`src/rtl/display_pkg.sv`:
```
// Shared converter state, BCD width and seven-segment patterns for the
// sample display path.
package display_pkg;

  typedef enum logic [1:0] {
    ST_IDLE,
    ST_SHIFT,
    ST_LOAD
  } conv_state_t;

  localparam int BCD_W = 20;

  localparam logic [6:0] SEG_BLANK = 7'h7F;

  // Active-low {g,f,e,d,c,b,a}; entry n is the glyph for digit n.
  localparam logic [9:0][6:0] SEG_DIGITS = {
    7'h10, 7'h00, 7'h78, 7'h02, 7'h12,
    7'h19, 7'h30, 7'h24, 7'h79, 7'h40
  };

  function automatic logic [6:0] seg_encode(input logic [3:0] digit);
    if (digit > 4'd9) return SEG_BLANK;
    return SEG_DIGITS[digit];
  endfunction

endpackage

```
`src/rtl/sample_display_bin2bcd.sv`:
```
// Sequential double-dabble: converts a 16-bit word into five BCD digits,
// one add-3-then-shift iteration per clock.
module bin2bcd_seq
  import display_pkg::*;
(
  input  logic             clk,
  input  logic             rst_l,
  input  logic             start,
  input  logic [15:0]      bin,
  output logic             busy,
  output logic             done,
  output logic [BCD_W-1:0] bcd
);

  conv_state_t      state;
  logic [15:0]      bin_sh;
  logic [3:0]       iter;
  logic [BCD_W-1:0] bcd_adj;

  // Any nibble of 5 or more gets +3 so the following shift carries correctly.
  always_comb begin
    bcd_adj = bcd;
    for (int i = 0; i < BCD_W / 4; i++) begin
      if (bcd[4*i +: 4] >= 4'd5) bcd_adj[4*i +: 4] = bcd[4*i +: 4] + 4'd3;
    end
  end

  always_ff @(posedge clk or negedge rst_l) begin
    if (!rst_l) begin
      state  <= ST_IDLE;
      bin_sh <= '0;
      iter   <= '0;
      bcd    <= '0;
      busy   <= 1'b0;
      done   <= 1'b0;
    end else begin
      case (state)
        ST_IDLE: begin
          if (start) begin
            bin_sh <= bin;
            bcd    <= '0;
            iter   <= '0;
            busy   <= 1'b1;
            state  <= ST_SHIFT;
          end
        end
        ST_SHIFT: begin
          {bcd, bin_sh} <= {bcd_adj, bin_sh} << 1;
          iter          <= iter + 4'd1;
          if (iter == 4'd15) begin
            done  <= 1'b1;
            state <= ST_LOAD;
          end
        end
        ST_LOAD: begin
          done  <= 1'b0;
          busy  <= 1'b0;
          state <= ST_IDLE;
        end
        default: begin
          done  <= 1'b0;
          busy  <= 1'b0;
          state <= ST_IDLE;
        end
      endcase
    end
  end

endmodule

```
`src/rtl/sample_display.sv`:
```
// Block-averages SPI samples, converts the average to BCD and scans it
// onto a 4-digit common-anode seven-segment display.
module sample_display
  import display_pkg::*;
#(
  parameter int AVG_LOG2 = 3,
  parameter int SCAN_DIV = 100_000
) (
  input  logic        clk,
  input  logic        rst_l,
  input  logic [15:0] d,
  input  logic        d_ready,
  output logic [15:0] avg,
  output logic        bcd_valid,
  output logic        overrun,
  output logic [6:0]  seg,
  output logic        dp,
  output logic [3:0]  an
);

  localparam int ACC_W = 16 + AVG_LOG2;
  localparam int CNT_W = (AVG_LOG2 > 0) ? AVG_LOG2 : 1;
  localparam int DIV_W = $clog2(SCAN_DIV);
  localparam logic [CNT_W-1:0] CNT_LAST = CNT_W'((1 << AVG_LOG2) - 1);
  localparam logic [DIV_W-1:0] DIV_LAST = DIV_W'(SCAN_DIV - 1);

  logic             d_ready_q;
  logic             capture;
  logic             last;
  logic             start;
  logic [ACC_W-1:0] acc;
  logic [ACC_W-1:0] sum;
  logic [CNT_W-1:0] cnt;
  logic [15:0]      avg_next;

  logic             conv_busy;
  logic             conv_done;
  logic [BCD_W-1:0] conv_bcd;

  logic [3:0][3:0]  dig;
  logic             ovf;
  logic             lit;

  logic [DIV_W-1:0] div;
  logic [1:0]       idx;
  logic             blank;
  logic [6:0]       seg_next;

  // Anything of 10000 or more is shown as 9999 with every decimal point lit.
  function automatic logic [16:0] clamp_digits(input logic [BCD_W-1:0] b);
    if (b[19:16] != 4'd0) return {1'b1, 16'h9999};
    return {1'b0, b[15:0]};
  endfunction

  // Capture stage: the rising edge of d_ready marks one new sample
  always_ff @(posedge clk or negedge rst_l) begin
    if (!rst_l) d_ready_q <= 1'b0;
    else        d_ready_q <= d_ready;
  end

  assign capture  = d_ready && !d_ready_q;
  assign last     = (cnt == CNT_LAST);
  assign sum      = acc + ACC_W'(d);
  assign avg_next = 16'(sum >> AVG_LOG2);
  assign start    = capture && last;

  // Accumulate stage: the final sample of a block is folded in directly
  always_ff @(posedge clk or negedge rst_l) begin
    if (!rst_l) begin
      acc     <= '0;
      cnt     <= '0;
      avg     <= '0;
      overrun <= 1'b0;
    end else if (capture) begin
      if (last) begin
        acc <= '0;
        cnt <= '0;
        avg <= avg_next;
        if (conv_busy) overrun <= 1'b1;
      end else begin
        acc <= sum;
        cnt <= cnt + CNT_W'(1);
      end
    end
  end

  bin2bcd_seq u_conv (
    .clk   (clk),
    .rst_l (rst_l),
    .start (start),
    .bin   (avg_next),
    .busy  (conv_busy),
    .done  (conv_done),
    .bcd   (conv_bcd)
  );

  // Digit stage: latch the converted (and clamped) result
  always_ff @(posedge clk or negedge rst_l) begin
    if (!rst_l) begin
      dig       <= '0;
      ovf       <= 1'b0;
      lit       <= 1'b0;
      bcd_valid <= 1'b0;
    end else begin
      bcd_valid <= conv_done;
      if (conv_done) begin
        {ovf, dig} <= clamp_digits(conv_bcd);
        lit        <= 1'b1;
      end
    end
  end

  always_ff @(posedge clk or negedge rst_l) begin
    if (!rst_l) begin
      div <= '0;
      idx <= '0;
    end else if (div == DIV_LAST) begin
      div <= '0;
      idx <= idx + 2'd1;
    end else begin
      div <= div + DIV_W'(1);
    end
  end

  // Leading zeros stay dark; the rightmost digit is always shown.
  always_comb begin
    blank = 1'b0;
    case (idx)
      2'd3:    blank = (dig[3] == 4'd0);
      2'd2:    blank = (dig[3] == 4'd0) && (dig[2] == 4'd0);
      2'd1:    blank = (dig[3] == 4'd0) && (dig[2] == 4'd0) && (dig[1] == 4'd0);
      default: blank = 1'b0;
    endcase
    seg_next = blank ? SEG_BLANK : seg_encode(dig[idx]);
  end

  // Drive stage: seg, dp and an are registered together
  always_ff @(posedge clk or negedge rst_l) begin
    if (!rst_l) begin
      seg <= SEG_BLANK;
      dp  <= 1'b1;
      an  <= 4'hF;
    end else if (!lit) begin
      seg <= SEG_BLANK;
      dp  <= 1'b1;
      an  <= 4'hF;
    end else begin
      seg <= seg_next;
      dp  <= !ovf;
      an  <= ~(4'b0001 << idx);
    end
  end

endmodule
```
`config.mk`:
```
export PLATFORM = asap7
export DESIGN_NAME = sample_display
export DESIGN_NICKNAME = d
export VERILOG_FILES = /design/src/rtl/display_pkg.sv /design/src/rtl/sample_display_bin2bcd.sv /design/src/rtl/sample_display.sv
export SDC_FILE = /design/constraint.sdc
export NUM_CORES = 1
export LEC_CHECK = 0
export ABC_AREA = 1
export CAP_MARGIN = 10
export CORE_ASPECT_RATIO = 0.75
export CORE_MARGIN = 0.75
export CORE_UTILIZATION = 44
export CORNER = BC
export CTS_BUF_LIST = BUFx4_ASAP7_75t_R BUFx8_ASAP7_75t_R
export CTS_CLUSTER_SIZE = 16
export DETAILED_ROUTE_END_ITERATION = 10
export DONT_BUFFER_PORTS = 1
export PLACE_DENSITY_LB_ADDON = 0.1
export SLEW_MARGIN = 20
export SYNTH_ARGS = -nofsm -noshare
export SYNTH_HDL_FRONTEND = slang
export SYNTH_HIERARCHICAL = 1
export SYNTH_MINIMUM_KEEP_SIZE = 0
export SYNTH_SLANG_ARGS = --single-unit
export TNS_END_PERCENT = 50
```
`constraint.sdc`:
```
# times in ps, capacitances in fF
create_clock -name clk -period 320 [get_ports clk]
set_input_delay 48 -clock clk [delete_from_list [all_inputs] [get_ports clk]]
set_output_delay 48 -clock clk [all_outputs]
set_load 1 [all_outputs]
```
`asap7_excerpts/config.mk`:
```
# Some lines of asap7/config.mk
# A value set with ?= is a default, which the design's own settings replace.
export DONT_USE_CELLS          = *x1p*_ASAP7* *xp*_ASAP7*
export DONT_USE_CELLS          += SDF* ICG*
export PLACE_DENSITY ?= 0.60
export MIN_ROUTING_LAYER       ?= M2
export MIN_CLK_ROUTING_LAYER   ?= M4
export MAX_ROUTING_LAYER       ?= M7
```
`asap7_excerpts/tech.lef`:
```
# Some lines of asap7/lef/asap7_tech_1x_201209.lef
LAYER M1
  TYPE ROUTING ;
  DIRECTION VERTICAL ;
  PITCH 0.036 ;
  WIDTH 0.018 ;
END M1
LAYER M2
  TYPE ROUTING ;
  DIRECTION HORIZONTAL ;
  WIDTH 0.018 ;
  PITCH 0.045 0.036 ;
END M2
LAYER M3
  TYPE ROUTING ;
  DIRECTION VERTICAL ;
  PITCH 0.036 ;
  WIDTH 0.018 ;
END M3
LAYER M4
  TYPE ROUTING ;
  DIRECTION HORIZONTAL ;
  PITCH 0.048 ;
  WIDTH 0.024 ;
END M4
LAYER M5
  TYPE ROUTING ;
  DIRECTION VERTICAL ;
  PITCH 0.048 ;
  WIDTH 0.024 ;
END M5
LAYER M6
  TYPE ROUTING ;
  DIRECTION HORIZONTAL ;
  PITCH 0.064 ;
  WIDTH 0.032 ;
END M6
LAYER M7
  TYPE ROUTING ;
  DIRECTION VERTICAL ;
  PITCH 0.064 ;
  WIDTH 0.032 ;
  TYPE ROUTING ;
  DIRECTION VERTICAL ;
END M7
# Some lines of asap7/lef/asap7sc7p5t_28_R_1x_220121a.lef
SITE asap7sc7p5t
  CLASS CORE ;
  SIZE 0.054 BY 0.270 ;
END asap7sc7p5t
```
`asap7_excerpts/setRC.tcl`:
```
# Some lines of asap7/setRC.tcl
# kohm/um and fF/um, for estimates until the routed wires are extracted.
set_layer_rc -layer M2 -resistance 4.62311E-02 -capacitance 1.84542E-01
set_layer_rc -layer M3 -resistance 3.63251E-02 -capacitance 1.53955E-01
set_layer_rc -layer M4 -resistance 2.03083E-02 -capacitance 1.89434E-01
set_layer_rc -layer M5 -resistance 1.93005E-02 -capacitance 1.71593E-01
set_layer_rc -layer M6 -resistance 1.18619E-02 -capacitance 1.76146E-01
set_layer_rc -layer M7 -resistance 1.25311E-02 -capacitance 1.47030E-01
set_wire_rc -signal -resistance 3.23151E-02 -capacitance 1.73323E-01
set_wire_rc -clock -resistance 5.13971E-02 -capacitance 1.44549E-01
```
`asap7_excerpts/cells.lib`:
```
/* Excerpt of the cell library that the flow read, with its values unchanged. Cells: for some kinds
   of gate, the type with the most instances after synthesis of run 1. It also covers part of the
   worst setup path after synthesis of run 1. Delay tables are given for some arcs of that path, cut
   to the rows and columns near its slews and loads. Where several tables fit an arc's edges, the
   slowest sets its delay; tables that set no delay on this path are left out. Further tables are
   examples, with their first few index points only. All files have the units and conditions of the
   first. Other cells, attributes and tables are omitted. */
/* asap7/lib/NLDM/asap7sc7p5t_AO_RVT_FF_nldm_211120.lib.gz */
library (asap7sc7p5t_AO_RVT_FF_nldm_211120) {
  delay_model : table_lookup;
  capacitive_load_unit (1,ff);
  leakage_power_unit : "1pW";
  time_unit : "1ps";
  voltage_unit : "1V";
  nom_temperature : 0;
  nom_voltage : 0.77;
  operating_conditions (PVT_0P77V_0C) {
    process : 1;
    temperature : 0;
    voltage : 0.77;
  }
  lu_table_template (delay_template_7x7_x1) {
    variable_1 : input_net_transition;
    variable_2 : total_output_net_capacitance;
  }
  cell (AO21x1_ASAP7_75t_R) {
    area : 0.08748;
    pin (Y) {
      direction : output;
      function : "(A1 * A2) + (B)";
      timing () {
        related_pin : "A2";
        timing_sense : positive_unate;
        timing_type : combinational;
        cell_fall (delay_template_7x7_x1) {
          index_1 ("5, 10, 20");
          index_2 ("0.72, 1.44");
          values ( \
            "13.5205, 15.6911", \
            "14.8948, 17.0571", \
            "17.4909, 19.6835" \
          );
        }
      }
    }
    pin (A1) {
      direction : input;
      capacitance : 0.620008;
    }
    pin (A2) {
      direction : input;
      capacitance : 0.634173;
    }
    pin (B) {
      direction : input;
      capacitance : 0.634463;
    }
  }
}
/* asap7/lib/NLDM/asap7sc7p5t_INVBUF_RVT_FF_nldm_220122.lib.gz */
library (asap7sc7p5t_INVBUF_RVT_FF_nldm_211120) {
  lu_table_template (delay_template_7x7_x1) {
    variable_1 : input_net_transition;
    variable_2 : total_output_net_capacitance;
  }
  cell (INVx1_ASAP7_75t_R) {
    area : 0.04374;
    leakage_power () {
      value : 32.6162;
    }
    pin (Y) {
      direction : output;
      function : "!A";
      timing () {
        related_pin : "A";
        timing_sense : negative_unate;
        timing_type : combinational;
        cell_rise (delay_template_7x7_x1) {
          index_1 ("10, 20");
          index_2 ("0.72, 1.44, 2.88");
          values ( \
            "6.61307, 8.77241, 12.5882", \
            "8.68634, 11.5546, 16.0743" \
          );
        }
      }
    }
    pin (A) {
      direction : input;
      capacitance : 0.683716;
    }
  }
}
/* asap7/lib/NLDM/asap7sc7p5t_OA_RVT_FF_nldm_211120.lib.gz */
library (asap7sc7p5t_OA_RVT_FF_nldm_211120) {
  cell (OAI21x1_ASAP7_75t_R) {
    area : 0.11664;
    leakage_power () {
      value : 91.5746;
    }
    pin (Y) {
      direction : output;
      function : "(!A1 * !A2) + (!B)";
    }
    pin (A1) {
      direction : input;
      capacitance : 1.23921;
    }
    pin (A2) {
      direction : input;
      capacitance : 1.07892;
    }
    pin (B) {
      direction : input;
      capacitance : 1.37889;
    }
  }
}
/* asap7/lib/NLDM/asap7sc7p5t_SIMPLE_RVT_FF_nldm_211120.lib.gz */
library (asap7sc7p5t_SIMPLE_RVT_FF_nldm_250407) {
  lu_table_template (delay_template_7x7) {
    variable_1 : input_net_transition;
    variable_2 : total_output_net_capacitance;
  }
  power_lut_template (power_template_7x7) {
    variable_1 : input_transition_time;
    variable_2 : total_output_net_capacitance;
  }
  cell (FAx1_ASAP7_75t_R) {
    area : 0.20412;
    pin (CON) {
      direction : output;
      function : "(!A * !B) + (!A * !CI) + (!B * !CI)";
      timing () {
        related_pin : "CI";
        timing_sense : negative_unate;
        timing_type : combinational;
        when : "(!A * B)";
        cell_rise (delay_template_7x7) {
          index_1 ("10, 20");
          index_2 ("1.44, 2.88, 5.76");
          values ( \
            "18.8075, 26.4331, 41.4159", \
            "21.8717, 29.5052, 44.5427" \
          );
        }
      }
    }
    pin (SN) {
      direction : output;
      function : "(A * B * !CI) + (A * !B * CI) + (!A * B * CI) + (!A * !B * !CI)";
    }
    pin (A) {
      direction : input;
      capacitance : 2.04328;
    }
    pin (B) {
      direction : input;
      capacitance : 2.24198;
    }
    pin (CI) {
      direction : input;
      capacitance : 1.65129;
    }
  }
  cell (NAND2x1_ASAP7_75t_R) {
    area : 0.08748;
    cell_leakage_power : 73.0228;
    leakage_power () {
      value : 73.0228;
    }
    pin (Y) {
      direction : output;
      function : "(!A) + (!B)";
      timing () {
        related_pin : "A";
        timing_sense : negative_unate;
        timing_type : combinational;
        cell_fall (delay_template_7x7) {
          index_1 ("10, 20");
          index_2 ("0.72, 1.44");
          values ( \
            "6.52672, 8.19198", \
            "7.63134, 9.55224" \
          );
        }
      }
      internal_power () {
        related_pin : "B";
        rise_power (power_template_7x7) {
          index_1 ("5, 10, 20");
          index_2 ("0.72, 1.44, 2.88");
          values ( \
            "0.258992, 0.283162, 0.305277", \
            "0.236216, 0.257186, 0.281577", \
            "0.228164, 0.240709, 0.257539" \
          );
        }
      }
    }
    pin (A) {
      direction : input;
      capacitance : 1.07898;
    }
    pin (B) {
      direction : input;
      capacitance : 1.08055;
    }
  }
  cell (NOR2x1_ASAP7_75t_R) {
    area : 0.08748;
    cell_leakage_power : 45.8729;
    leakage_power () {
      value : 45.8729;
    }
    pin (Y) {
      direction : output;
      function : "(!A * !B)";
      timing () {
        related_pin : "B";
        timing_sense : negative_unate;
        timing_type : combinational;
        cell_rise (delay_template_7x7) {
          index_1 ("10, 20");
          index_2 ("0.72, 1.44, 2.88, 5.76");
          values ( \
            "7.35075, 9.4301, 13.2457, 20.7021", \
            "9.11875, 11.9025, 16.3684, 23.8618" \
          );
        }
      }
    }
    pin (A) {
      direction : input;
      capacitance : 1.08944;
    }
    pin (B) {
      direction : input;
      capacitance : 1.10419;
    }
  }
  cell (XNOR2x2_ASAP7_75t_R) {
    area : 0.16038;
    pin (Y) {
      direction : output;
      function : "(A * B) + (!A * !B)";
      timing () {
        related_pin : "B";
        timing_sense : negative_unate;
        timing_type : combinational;
        when : "!A";
        cell_fall (delay_template_7x7) {
          index_1 ("10, 20");
          index_2 ("1.44, 2.88, 5.76");
          values ( \
            "25.7601, 28.3497, 32.6001", \
            "27.6704, 30.2613, 34.5213" \
          );
        }
      }
    }
    pin (A) {
      direction : input;
      capacitance : 1.08224;
    }
    pin (B) {
      direction : input;
      capacitance : 1.01434;
    }
  }
}
/* asap7/lib/NLDM/asap7sc7p5t_SEQ_RVT_FF_nldm_220123.lib */
library (asap7sc7p5t_SEQ_RVT_FF_nldm_220123) {
  power_lut_template (passive_power_template_7x1) {
    variable_1 : input_transition_time;
  }
  cell (DFFASRHQNx1_ASAP7_75t_R) {
    area : 0.37908;
    leakage_power () {
      value : 190.671;
    }
    pin (QN) {
      direction : output;
      function : "IQN";
    }
    pin (CLK) {
      direction : input;
      capacitance : 0.503152;
      internal_power () {
        when : "(!D * !RESETN * !SETN * !QN)";
        rise_power (passive_power_template_7x1) {
          index_1 ("5, 10, 20");
          values ( \
            "0.3345, 0.32966, 0.324972" \
          );
        }
      }
    }
    pin (D) {
      direction : input;
      capacitance : 0.623429;
    }
    pin (RESETN) {
      direction : input;
      capacitance : 0.802909;
    }
    pin (SETN) {
      direction : input;
      capacitance : 1.16446;
    }
    ff (IQN,IQNN) {
      clear : "!SETN";
      clocked_on : "CLK";
      next_state : "!D";
      preset : "!RESETN";
    }
  }
}
```
# After elaboration in Yosys (flattened, before gate mapping)
# Memories as Yosys holds them, arrays and structs flattened.
# Cells that the tools add are included.
# W data, S select, Z words.
op_classes:
  n_addsub: 10
  order_cmp: 8
  eq_ne: 9
  n_shift: 1
  n_mux: 36
  bitwise_logic: 3
  n_reduce_logical: 18
ops:
  columns: ["operator", "count"]
  rows:
  - ["$mux W17", 3]
  - ["$pmux W20 S2", 1]
  - ["$mux W7", 5]
  - ["$pmux W16 S2", 1]
  - ["$mux W4", 7]
  - ["$ge A4 B3 Y1 const B", 5]
  - ["$mux W20", 1]
  - ["$add A19 B16 Y19", 1]
  - ["$mux W19", 1]
  - ["$add A17 B1 Y17 const B", 1]
  - ["$eq A17 B17 Y1 const B", 1]
  - ["$add A4 B2 Y4 const B", 4]
  - ["$mux W16", 1]
  - ["$logic_not A4 Y1", 3]
  - ["$reduce_and A2 Y1", 5]
  - ["$bmux W4 S2", 1]
  - ["$pmux W4 S2", 1]
  - ["$mux W1", 6]
  - ["$mux W3", 2]
  - ["$lt A4 B5 Y1 const B", 1]
  - ["$add A4 B1 Y4 const B", 1]
  - ["$eq A2 B1 Y1 const B", 2]
  - ["$eq A2 B2 Y1 const B", 2]
  - ["$eq A4 B4 Y1 const B", 1]
  - ["other kinds (21)", 28]
word_totals:
  ff_bits: 134
  romBits: 112
  in_bits: 19
  output_inout_bits: 30
  memories: 1
memory_table:
  columns: ["memory", "words", "width", "read_ports", "rd_clocked_by_memory_dff", "wr", "line_no", "rtl"]
  rows:
  - ["(name not given)", 16, 7, 1, 0, 0, "display_pkg.sv:23", "return SEG_DIGITS[digit];"]

# Depth between registers and ports, before layout
# Gate-level depths: netlist of run 1.
depth:
  ltp_word: 7
  depth_mapped: 16

# By module
# The synthesis of run 1 kept the hierarchy.
modules_own_cells:
  columns: ["module", "instances", "cells_each", "area_per_inst_um2", "seq_area_each_um2"]
  rows:
  - ["sample_display", 1, 563, 77.799, 34.117]
  - ["bin2bcd_seq", 1, 292, 38.754, 16.680]

# Least setup slack after synthesis of run 1
# No wires, ideal clock.
synth_path:
  path_kind: "input to register"
  from: "input port d[0]"
  to: "register u_conv.bin_sh[13]"
  setup_time_ps: 15.0
  arrival_time_ps: 238.2
  slack_ps: 66.8
  cell_stages: 14
  n_path_buf: 0
  cell_sequence: "NAND2x1 -> INVx1 -> FAx1 -> INVx1 -> NAND2x1 -> NOR2x1 -> NOR2x1 -> OAI21x1 -> AOI21x1 -> XNOR2x2 -> INVx1 -> NAND2x1 -> AO21x1 -> NAND2x1"
synth_between:
  elab_chain_cells: 3
synth_rtl:
  columns: ["item", "line_no", "rtl"]
  rows:
  - ["start, declared", "sample_display.sv:11", "input logic [15:0] d,"]
  - ["$add A19 B16 Y19", "sample_display.sv:63", "assign sum = acc + ACC_W'(d);"]
  - ["net sum[16]", "sample_display.sv:32", "logic [ACC_W-1:0] sum;"]
  - ["$mux W16", "sample_display_bin2bcd.sv:39", "if (start) begin"]
  - ["$pmux W16 S2", "sample_display_bin2bcd.sv:37", "case (state)"]
  - ["end signal, assigned", "sample_display_bin2bcd.sv:40", "bin_sh <= bin;"]
  - ["end signal, assigned", "sample_display_bin2bcd.sv:48", "{bcd, bin_sh} <= {bcd_adj, bin_sh} << 1;"]
  - ["end, declared", "sample_display_bin2bcd.sv:16", "logic [15:0] bin_sh;"]
# The timed path passes the listed nets, and every way through them passes these cells. The select of a mux whose other input is x is not followed.
# A chain may end at the register's enable or synchronous reset.

# Final worst setup path of run 1
layout_path:
  from: "register acc[0]"
  to: "register u_conv.bin_sh[13]"
layout_between:
  elab_chain_cells: 3
layout_rtl:
  columns: ["item", "line_no", "rtl"]
  rows:
  - ["start, declared", "sample_display.sv:31", "logic [ACC_W-1:0] acc;"]
  - ["start signal, assigned", "sample_display.sv:81", "acc <= sum;"]
  - ["$add A19 B16 Y19", "sample_display.sv:63", null]
  - ["net sum[16]", "sample_display.sv:32", null]
  - ["$mux W16", "sample_display_bin2bcd.sv:39", null]
  - ["$pmux W16 S2", "sample_display_bin2bcd.sv:37", null]
# The timed path passes the listed nets, and every way through them passes these cells. The select of a mux whose other input is x is not followed.

# The excerpt's cells in the synthesized netlist of run 1
synth_cell_usage:
  columns: ["cell", "count", "area_um2"]
  rows:
  - ["INVx1", 169, 7.392]
  - ["NAND2x1", 137, 11.985]
  - ["DFFASRHQNx1", 134, 50.797]
  - ["OAI21x1", 64, 7.465]
  - ["NOR2x1", 61, 5.336]
  - ["AO21x1", 42, 3.674]
  - ["XNOR2x2", 13, 2.085]
  - ["FAx1", 1, 0.204]
  - ["types not in the excerpt (35)", 234, 27.615]
  - ["all cells", 855, 116.553]

# Slew, load and delay along the worst setup path after synthesis of run 1
# No wires, ideal clock.
synth_launch:
  path_kind: "input to register"
  input_arrival_ps: 48.0
synth_arcs:
  columns: ["cell", "arc", "edges", "input_transition_ps", "load_fF", "cell_delay_ps", "t_out_ps"]
  rows:
  - ["NAND2x1", "A -> Y", "fall -> rise", 0.0, 2.30, 10.4, 58.4]
  - ["INVx1", "A -> Y", "rise -> fall", 18.3, 1.65, 10.4, 68.8]
  - ["FAx1", "CI -> CON", "fall -> rise", 12.6, 2.06, 22.9, 91.7]
  - ["INVx1", "A -> Y", "rise -> fall", 39.2, 1.05, 10.9, 102.6]
  - ["NAND2x1", "A -> Y", "fall -> rise", 13.6, 1.66, 13.2, 115.8]
  - ["NOR2x1", "B -> Y", "rise -> fall", 16.2, 2.33, 13.0, 128.7]
  - ["NOR2x1", "B -> Y", "fall -> rise", 18.2, 2.09, 13.4, 142.2]
  - ["OAI21x1", "A2 -> Y", "rise -> fall", 18.0, 3.18, 13.6, 155.8]
  - ["AOI21x1", "A2 -> Y", "fall -> rise", 20.0, 2.09, 14.6, 170.3]
  - ["XNOR2x2", "B -> Y", "rise -> fall", 19.2, 2.85, 30.1, 200.4]
  - ["INVx1", "A -> Y", "fall -> rise", 12.5, 1.08, 8.3, 208.7]
  - ["NAND2x1", "A -> Y", "rise -> fall", 10.1, 0.63, 6.3, 215.0]
  - ["AO21x1", "A2 -> Y", "fall -> fall", 9.8, 1.08, 15.9, 231.0]
  - ["NAND2x1", "B -> Y", "fall -> rise", 9.1, 0.62, 7.2, 238.2]
synth_capture:
  arrival_time_ps: 238.2
  required_ps: 305.0
  slack_ps: 66.8

==> reports/metrics.cfg, run 1 <==
[worst_hold_path]
holdPathStages=3
min_from=d[2]
min_path_type=input pin to flip-flop
hold_end=acc[2]

[drt]
wl_per_cell_um=1.80
drt-pass1-iter-count=2
dr_total_vias=7250
drc=0
vias_per_cell=6.53
drtIter0Drc=134
wl_um=2000
antenna_left=0

[floorplanning]
initial_utilization_pct=45.2
row_count=51
core_um2=258
dieHeight_um=15.6
dieArea_um2=316
die_w_um=20.3
ios=49

[sta]
fin_crit_sh_pct=85.9
fin_skew_ps=4.28
finalCriticalPeriod_ps=275
max_freq_mhz=3640
rsz0062_at_grt=false
slew_viol_final=0
hold_violations=0
worst_slew_pin_slew_ps=122
final.setup.worst_slack_ps=45.0
setup-violations-final=0
slew_headroom_pct=61.8
fin_setup_tns_ps=0

[logic_synthesis]
syn_area_um2=117
synth_common_cells=169 x INVx1, 137 x NAND2x1, 134 x DFFASRHQNx1
synth.distinct_cells=43
synth.avg_cell_area_um2=0.136
ys_ff_latch=134
synth_top_cell_by_area=DFFASRHQNx1
synthFlopType=DFFASRHQNx1
synth_compound_area_share_pct=19.4
synth_top_area_share_pct=43.6
synth_comb_area_leader=simple AND/OR/NAND/NOR gates
async_flop_share_pct=100
synth-simple-area-share_pct=21.0
synth_warnings=33
ys_seq_area_share_pct=43.6
synthAdderAreaFrac_pct=0.288
syn_inst=855
yosysMostFrequentCell=INVx1
synth-xor-area-share_pct=6.92
synthTopCellsByArea=DFFASRHQNx1 44%, NAND2x1 10%, OAI21x1 6.4%

[cts]
postCtsHoldBufs=5
cts_sinks=134
cts.clk_slew.worst_paths_ps=14
clock_latency_ps=59
numCtsBuffers=17
cts_tree=built
postCtsSetupRepairBufs=0
cts_root_buf=BUFx4
cts_max_path_buffers=2
ctsHtreeMaxLevel=4

[run_status]
run_status=complete, no violations

[global_route]
grt_pass1_vias=6570
gr-total-overflow=0
grt_max_degree=135
track_usage_pct=8.09
grt_first_pass_wirelength_um=3290

[power_and_ir_drop]
clkPwrFrac_pct=15.5
power.total_mw=3.49
internal-power_mw=1.94
power.switching_mw=1.55
p_sw_share_pct=44.5
power_per_cell_area_nw_per_um2=27000
power_frac_seq_pct=31.7
comb_power_share_pct=52.8
p_leak_nw=61.9
peakVddDrop_mv=5.58

[worst_setup_path]
r2r_slack_ps=45
critical_path_class=flip-flop to flip-flop
cpLargestDelayFamily=simple AND/OR/NAND/NOR gates
cp-start-kind=flip-flop
worst_path_max_delay_cell=DFFASRHQNx1
arrival_ps=318
r2r_end=u_conv/bin_sh[13]
r2r_cells=15
required_ps=363
crit_buf_inv=4
path_cells=INVx1, NAND2x1, INVx1, FAx1, INVx1, NAND2x1, NOR2x1, NOR2x1, OAI21x1, AOI21x1, XNOR2x2, INVx1, NAND2x1, AO21x1, NAND2x1
cp-end-kind=flip-flop
reg2reg_from=acc[0]
path_max_fanout=3
max_stage_delay_ps=40

[finish]
num-nets-final=1016
drive_gt1_share_pct=16.9
antennaDiodeCount=0
syn_to_final_growth_pct=10.8

[placed_design]
io_buffers=0
pre_cts_ws_ps=49.0
dp_hpwl_um=1410
gp_congestion=0.554

[flow_run]
drv_cap=0

==> kinds of logic (layout without fill, tap and decap cells) <==
kind of cell | count (synthesis) | after routing
other | 2 | 134
and+or+nand+nor | 265 | 265
xor gates and xnor gates | 50 | 50
adders and majority gates | 2 | 2
buffers and inverters | 203 | 225
DFF | 134 | 134
AOI/OAI and AO/OA | 199 | 199
==> power groups by stage <==
stage	Combinational, mW	Sequential [mW]	Clock (mW)
finish	1.84	1.10	0.540
global route	1.95	1.12	0.569
CTS	1.85	1.11	0.549
detailed placement	1.83	1.12	0
global placement	1.83	1.12	0
floorplan	1.70	1.09	0
==> worst max-delay path by stage <==
| stage | start | endpoint | slack [ps] | depth (start not counted) |
|---|---|---|---|---|
| 2_1_floorplan | d[0] | u_conv/bin_sh[13] | 67 | 14 |
| 3_3_place_gp | d[0] | u_conv/bin_sh[13] | 53 | 14 |
| 3_5_place_dp | d[0] | u_conv/bin_sh[13] | 49 | 14 |
| 4_1_cts | acc[0] | u_conv/bin_sh[13] | 45 | 15 |
| 5_1_grt | acc[0] | u_conv/bin_sh[13] | 31 | 15 |
| 6_report | acc[0] | u_conv/bin_sh[13] | 45 | 15 |
==> layer usage <==
metal	track usage, %	routed length [um]
M7	0	0
M6	0	0
M5	1.83	41
M4	2.33	134
M3	13.8	868
M2	22.2	960
==> metrics by stage <==
step	cell area, um2	hold WS, ps	utilization [%]	cells
after global placement	124	37.5	48.0	1072
after CTS	129	3.93	49.9	1109
final	129	6.48	50.1	1111
after floorplan	122	22.2	-	987
after global routing	129	2.65	50.1	1111
after detailed placement	124	37.1	48.0	1072
==> flip-flops by register name, indices dropped and copies added (netlist names), 3 cells and up <==
name,cells
cnt,3
seg,7
acc,19
u_conv/iter,4
div,17
dig,16
an,4
avg,16
u_conv/bcd,20
u_conv/bin_sh,16
==> placed cells by master (no fill, tap or decap), drive strengths merged, types with 30 or more instances in the layout <==
master	n
BUF	30
NOR2	68
AOI21	33
OAI21	64
XOR2	34
INV	193
DFFASRHQN	134
AO21	45
TIEHI	134
NAND2	142
==> worst min-delay path, delay by kind of cell <==
kind                      cells  cell delay [ps]
AOI/OAI and AO/OA             1               17
xor gates and xnor gates      1                6
and+or+nand+nor               1                7
==> cell type report <==
| cell class | instances | area, um2 |
|---|---|---|
| Tap cell | 102 | 2.97 |
| Clock buffer | 17 | 2.90 |
| Tie cell | 134 | 5.86 |
| Sequential cell | 134 | 50.8 |
| Clock inverter | 15 | 1.66 |
| Inverter | 180 | 8.14 |
| Fill cell | 1427 | 129 |
| Multi-Input combinational cell | 516 | 55.4 |
| Timing Repair Buffer | 13 | 1.44 |
(Power assumes the default switching activity.)
==> run 2: changes to the inputs <==
Settings changed: ABC_AREA 1 to default, CTS_BUF_LIST BUFx4_ASAP7_75t_R BUFx8_ASAP7_75t_R to default, REMOVE_ABC_BUFFERS from default to 1.
==> run 2 against run 1 <==
Effect of this change:
- via count is 7.7% higher
- sequential share of layout area is 0.95 points higher
- fmax is 11% lower
==> reports/metrics.cfg, run 2 <==
[logic_synthesis]
synthFlopType=DFFASRHQNx1  ; unchanged
yosysMostFrequentCell=DFFASRHQNx1  ; was INVx1
synth_comb_area_leader=compound AO/OA/AOI/OAI gates  ; was simple AND/OR/NAND/NOR gates
synth-simple-area-share_pct=18.5  ; was 21.0%
synth.avg_cell_area_um2=0.144  ; was 0.136 um2
synth_top_cell_by_area=DFFASRHQNx1  ; unchanged
synth_warnings=33  ; unchanged
async_flop_share_pct=100  ; unchanged
ys_seq_area_share_pct=45.2  ; was 43.6%
synth-xor-area-share_pct=6.13  ; was 6.92%
syn_inst=780  ; was 855
synth.distinct_cells=43  ; unchanged
synth_common_cells=134 x DFFASRHQNx1, 121 x INVx1, 67 x AO21x1  ; was 169 x INVx1, 137 x NAND2x1, 134 x DFFASRHQNx1
synthAdderAreaFrac_pct=0.415  ; was 0.288%
syn_area_um2=112  ; was 117 um2
synth_compound_area_share_pct=22.7  ; was 19.4%
synth_top_area_share_pct=45.2  ; was 43.6%
synthTopCellsByArea=DFFASRHQNx1 45%, AO21x1 5.2%, INVx1 4.7%  ; was DFFASRHQNx1 44%, NAND2x1 10%, OAI21x1 6.4%
ys_ff_latch=134  ; unchanged

[finish]
top_register=u_conv/bcd  ; unchanged
drive_gt1_share_pct=25.3  ; was 16.9%
fillers=1331  ; was 1427
fin_util_pct=49.7  ; was 50.1%
layout_common_cells=134 x DFFASRHQNx1, 134 x TIEHIx1, 121 x INVx1  ; was 169 x INVx1, 137 x NAND2x1, 134 x DFFASRHQNx1, 134 x TIEHIx1, 64 x OAI21x1
antennaDiodeCount=0  ; unchanged
syn_to_final_growth_pct=12.1  ; was 10.8%
num-nets-final=944  ; was 1016
largest_reg_flops=20  ; unchanged
largestRegisters=u_conv/bcd: 20 flops, acc: 19 flops, div: 17 flops  ; unchanged

[drt]
drt-pass1-iter-count=4  ; was 2
dr_total_vias=7805  ; was 7250
vias_per_cell=7.51  ; was 6.53
drc=0  ; unchanged
antenna_left=0  ; unchanged
wl_per_cell_um=2.17  ; was 1.80 um
wl_um=2260  ; was 2000 um
drtIter0Drc=201  ; was 134

[worst_setup_path]
worst_path_max_delay_cell=DFFASRHQNx1  ; unchanged
r2r_cells=13  ; was 15
cp-endpoint=u_conv/bin_sh[15]  ; was u_conv/bin_sh[13]
path_cells=INVx1, AND2x2, FAx1, INVx1, OA211x2, OA31x2, OA21x2, AOI211x1, OA31x2, OR2x2, INVx1, OA211x2, AOI21x1  ; was INVx1, NAND2x1, INVx1, FAx1, INVx1, NAND2x1, NOR2x1, NOR2x1, OAI21x1, AOI21x1, XNOR2x2, INVx1, NAND2x1, AO21x1, NAND2x1
r2r_slack_ps=11  ; was 45 ps
cp-startpoint=acc[0]  ; unchanged
arrival_ps=356  ; was 318 ps
required_ps=367  ; was 363 ps
reg2reg_from=acc[0]  ; unchanged
cp-end-kind=flip-flop  ; unchanged
crit_top_cell=INVx1
cp-start-kind=flip-flop  ; unchanged
r2r_end=u_conv/bin_sh[15]  ; was u_conv/bin_sh[13]
path_max_fanout=4  ; was 3
max_stage_delay_ps=43  ; was 40 ps
critical_path_class=flip-flop to flip-flop  ; unchanged

[power_and_ir_drop]
peakVddDrop_mv=6.76  ; was 5.58 mV
p_sw_share_pct=38.2  ; was 44.5%
internal-power_mw=2.18  ; was 1.94 mW
power.switching_mw=1.34  ; was 1.55 mW
power_per_cell_area_nw_per_um2=27900  ; was 27000 nW/um2
power_frac_seq_pct=31.3  ; was 31.7%
comb_power_share_pct=48.9  ; was 52.8%
clkPwrFrac_pct=19.8  ; was 15.5%
p_leak_nw=63.2  ; was 61.9 nW

[floorplanning]
core_um2=254  ; was 258 um2
row_count=51  ; unchanged
dieArea_um2=306  ; was 316 um2
ios=49  ; unchanged
dieHeight_um=15.3  ; was 15.6 um
initial_utilization_pct=44.4  ; was 45.2%
die_w_um=20.0  ; was 20.3 um

[sta]
final.setup.worst_slack_ps=11.4  ; was 45.0 ps
slew_headroom_pct=49.8  ; was 61.8%
finalCriticalPeriod_ps=309  ; was 275 ps
fin_setup_tns_ps=0  ; unchanged
max_freq_mhz=3240  ; was 3640 MHz
fin_skew_ps=4.26  ; was 4.28 ps
setup-violations-final=0  ; unchanged
worst_slew_pin_slew_ps=161  ; was 122 ps
hold_violations=0  ; unchanged
fin_crit_sh_pct=96.4  ; was 85.9%
finalHoldWorstSlack_ps=2.54  ; was 6.48 ps
rsz0062_at_grt=false  ; unchanged
slew_viol_final=0  ; unchanged

[worst_hold_path]
min_path_type=input pin to asynchronous set/reset pin  ; was input pin to flip-flop

[cts]
ctsHtreeMaxLevel=4  ; unchanged
cts_max_path_buffers=2  ; unchanged
clock_latency_ps=63  ; was 59 ps
numCtsBuffers=17  ; unchanged
cts_root_buf=BUFx4  ; unchanged
cts_sinks=134  ; unchanged
cts.clk_slew.worst_paths_ps=13  ; was 14 ps
cts_tree=built  ; unchanged

[global_route]
grt_max_degree=135  ; unchanged
gr-total-overflow=0  ; unchanged
grt_first_pass_wirelength_um=3540  ; was 3290 um
grt_pass1_vias=7060  ; was 6570
track_usage_pct=8.98  ; was 8.09%

[placed_design]
pre_cts_ws_ps=11.8  ; was 49.0 ps
gp_congestion=0.563  ; was 0.554
dp_hpwl_um=1580  ; was 1410 um
io_buffers=0  ; unchanged

[run_status]
run_status=complete, no violations  ; unchanged

[flow_run]
drv_cap=0  ; unchanged

## run 2: how the worst min path moves through the flow
stage / start / endpoint / cells past startpoint
after floorplan: rst_l / an[0] / 0
after global placement: acc[1] / acc[1] / 1
after detailed placement: d_ready / d_ready_q / 0
after CTS: rst_l / d_ready_q / 1
after global routing: rst_l / acc[1] / 2
final: rst_l / acc[2] / 2
## run 2: cell families after synthesis
| logic type | count (synthesis) |
|---|---|
| xor gates and xnor gates | 43 |
| other | 2 |
| adders and majority gates | 3 |
| DFF | 134 |
| and+or+nand+nor | 227 |
| buffers and inverters | 149 |
| AOI/OAI and AO/OA | 222 |
## run 2: cell type report
type | instances | area, um2 | area share, %
repair buffers | 19 | 1.90 | 1.50
clock inverters | 8 | 0.700 | 0.555
tie cells | 134 | 5.86 | 4.65
flip-flops and latches | 134 | 50.8 | 40.3
clock buffers | 24 | 4.72 | 3.75
well taps | 102 | 2.97 | 2.36
multi-input cells | 495 | 53.7 | 42.6
inverters | 123 | 5.47 | 4.33
## run 2: layer usage
metal	track usage [%]	routed length, um	part of all wire (%)	vias up
M7	0	0	0	-
M1	-	-	-	2830
M3	16.5	1030	46	449
M2	22.9	983	44	4483
M4	2.86	192	8.5	43
M6	0	0	0	0
M5	1.82	48	2.1	0
## run 2: power by group through the flow
stage	Combinational (mW)	Clock, mW	Sequential (mW)
after floorplan	1.49	0	1.10
after global placement	1.67	0	1.11
after detailed placement	1.69	0	1.11
after CTS	1.71	0.705	1.10
after global routing	1.80	0.726	1.11
final	1.72	0.698	1.10
## run 2: critical path: cells and delay by family (launching register included)
| family | cells | cell delay, ps |
|---|---|---|
| flops | 1 | 43 |
| compound gates | 7 | 164 |
| simple gates | 2 | 33 |
| fa+ha+maj | 1 | 19 |
| buf+inv | 3 | 30 |
## run 2: what timing repair did
item	in CTS	in global routing
setup endpoints to repair	0	1
hold endpoints to repair	137	45
hold buffers	6	1
setup buffers	0	4
## run 2: stage by stage
step / std cells / cell area (um2) / power, mW
finish: 1039 / 126 / 3.52
global route: 1039 / 126 / 3.64
CTS: 1033 / 125 / 3.51
detailed placement: 995 / 119 / 2.80
global placement: 995 / 119 / 2.77
floorplan: 886 / 116 / 2.59
==> run 3: changes to the inputs <==
==> constraint.sdc (replaced) <==
# times in ps, capacitances in fF
create_clock -name clk -period 320 [get_ports clk]
set_input_delay 32 -clock clk [delete_from_list [all_inputs] [get_ports clk]]
set_output_delay 32 -clock clk [all_outputs]
set_load 1 [all_outputs]
==> run 3 against run 2 <==
Effect of this change:
- clock skew fell by 0.57 ps
- register-to-register slack barely moved
- core utilization grew 0.17 points
- sequential power about the same
- clock power fell by 2%
- count of clock-buffer cells in the layout grew 2
- sequential cell count stayed put
- sequential share of layout area decreased by 0.13 points
- largest cell class unchanged
- critical path type unchanged
==> reports/metrics.cfg, run 3 (synthesized netlist as in run 2, its figures left out) <==
[run_status]
run_status=complete, no violations  ; unchanged

[sta]
final.setup.worst_slack_ps=10.6  ; was 11.4 ps
fin_skew_ps=3.70  ; was 4.26 ps
hold_violations=0  ; unchanged
finalCriticalPeriod_ps=309  ; about the same
slew_viol_final=0  ; unchanged
fin_setup_tns_ps=0  ; unchanged
slew_headroom_pct=51.6  ; was 49.8%
rsz0062_at_grt=false  ; unchanged
fin_crit_sh_pct=96.7  ; was 96.4%
max_freq_mhz=3230  ; was 3240 MHz
worst_slew_pin_slew_ps=155  ; was 161 ps
setup-violations-final=0  ; unchanged

[cts]
cts.clk_slew.worst_paths_ps=12  ; was 13 ps
ctsHtreeMaxLevel=4  ; unchanged
cts_root_buf=BUFx4  ; unchanged
cts_tree=built  ; unchanged
cts_max_path_buffers=2  ; unchanged
numCtsBuffers=17  ; unchanged
cts_sinks=134  ; unchanged
clock_latency_ps=62  ; was 63 ps

[finish]
fin_cells=1046  ; was 1039
antennaDiodeCount=0  ; unchanged
layout_common_cells=134 x DFFASRHQNx1, 134 x TIEHIx1, 121 x INVx1  ; unchanged
largest_reg_flops=20  ; unchanged
drive_gt1_share_pct=25.8  ; was 25.3%
top_register=u_conv/bcd  ; unchanged
largestRegisters=u_conv/bcd: 20 flops, acc: 19 flops, div: 17 flops  ; unchanged
fin_util_pct=49.9  ; was 49.7%
syn_to_final_growth_pct=12.5  ; was 12.1%
num-nets-final=952  ; was 944

[worst_setup_path]
cp-start-kind=flip-flop  ; unchanged
max_stage_delay_ps=43  ; about the same
cpLargestDelayFamily=compound AO/OA/AOI/OAI gates  ; unchanged
path_cells=INVx1, AND2x2, FAx1, INVx1, OA211x2, OA31x2, OA21x2, AOI211x1, OA31x2, OR2x2, INVx1, OA211x2, AOI21x1  ; unchanged
arrival_ps=356  ; about the same
worst_path_max_delay_cell=DFFASRHQNx1  ; unchanged
r2r_cells=13  ; unchanged
crit_buf_inv=3  ; unchanged
required_ps=366  ; was 367 ps
cp-end-kind=flip-flop  ; unchanged
critical_path_class=flip-flop to flip-flop  ; unchanged
r2r_end=u_conv/bin_sh[15]  ; unchanged
r2r_slack_ps=11  ; about the same
reg2reg_from=acc[0]  ; unchanged
path_max_fanout=5  ; was 4
crit_top_cell=INVx1  ; unchanged
cp.depth=13  ; unchanged

[floorplanning]
ios=49  ; unchanged
row_count=51  ; unchanged
initial_utilization_pct=44.4  ; unchanged
core_um2=254  ; unchanged
dieArea_um2=306  ; unchanged
dieHeight_um=15.3  ; unchanged
die_w_um=20.0  ; unchanged

[drt]
dr_total_vias=7851  ; was 7805
drc=0  ; unchanged
vias_per_cell=7.51  ; about the same
wl_um=2220  ; was 2260 um
antenna_left=0  ; unchanged
drtIter0Drc=214  ; was 201
drt-pass1-iter-count=4  ; unchanged
wl_per_cell_um=2.12  ; was 2.17 um

[power_and_ir_drop]
comb_power_share_pct=49.2  ; was 48.9%
power.switching_mw=1.33  ; was 1.34 mW
p_sw_share_pct=37.8  ; was 38.2%
p_leak_nw=63.4  ; was 63.2 nW
internal-power_mw=2.18  ; about the same
power_frac_seq_pct=31.3  ; about the same
clkPwrFrac_pct=19.5  ; was 19.8%
power_per_cell_area_nw_per_um2=27700  ; was 27900 nW/um2
peakVddDrop_mv=6.91  ; was 6.76 mV

[flow_run]
drv_cap=0  ; unchanged

[placed_design]
dp_hpwl_um=1560  ; was 1580 um
io_buffers=0  ; unchanged
gp_congestion=0.559  ; was 0.563
pre_cts_ws_ps=14.5  ; was 11.8 ps
dp_cells=996  ; was 995

[global_route]
grt_first_pass_wirelength_um=3520  ; was 3540 um
grt_pass1_vias=6983  ; was 7060
track_usage_pct=8.97  ; was 8.98%
grt_max_degree=135  ; unchanged
gr-total-overflow=0  ; unchanged

[worst_hold_path]
min_path_type=input pin to asynchronous set/reset pin  ; unchanged

[run 3: final cells by class]
cell class	count	area, um2
Tap cell	102	2.97
Fill cell	1258	127
Multi-Input combinational cell	495	53.7
Clock buffer	26	4.87
Inverter	123	5.47
Clock inverter	5	0.408
Sequential cell	134	50.8
Timing Repair Buffer	27	2.46
Tie cell	134	5.86
[run 3: layer usage]
layer	vias to the layer above	wire length (um)	track usage (%)
M5	0	52	1.99
M4	51	178	2.43
M1	2845	-	-
M7	-	0	0
M2	4510	982	23.5
M3	445	1010	16.2
M6	0	0	0
[run 3: power groups by stage]
stage / combinational, mW / sequential (mW) / clock, mW
2_1_floorplan: 1.49 / 1.10 / 0
3_3_place_gp: 1.67 / 1.11 / 0
3_5_place_dp: 1.69 / 1.11 / 0
4_1_cts: 1.72 / 1.10 / 0.692
5_1_grt: 1.81 / 1.11 / 0.714
6_report: 1.73 / 1.10 / 0.684
[run 3: repair_timing]
action,4_1_cts,5_1_grt
hold buffers,14,2
endpoints found under the hold margin,140,23
setup endpoints to repair,0,1
setup buffers,0,2
[run 3: worst max-delay path by stage]
stage,from,to,slack [ps]
floorplan,d_ready_q,u_conv/iter[2],5
global placement,acc[0],u_conv/bin_sh[15],18
detailed placement,acc[0],u_conv/bin_sh[15],15
CTS,acc[0],u_conv/bin_sh[15],10
global route,acc[0],u_conv/bin_sh[15],0.1
finish,acc[0],u_conv/bin_sh[15],11
[run 3: through the flow]
step,area [um2],hold slack [ps],power [mW]
6_report,127,4.35,3.51
5_1_grt,127,1.33,3.64
4_1_cts,126,1.31,3.51
3_5_place_dp,120,22.2,2.80
3_3_place_gp,120,22.2,2.78
2_1_floorplan,116,6.21,2.59
[run 3: worst reg2reg max path: stages, from the launching register on]
cell	delay (ps)
DFFASRHQNx1	43
INVx1	12
AND2x2	20
FAx1	20
INVx1	13
OA211x2	33
OA31x2	24
OA21x2	27
AOI211x1	24
OA31x2	27
OR2x2	14
INVx1	5
OA211x2	22
AOI21x1	9
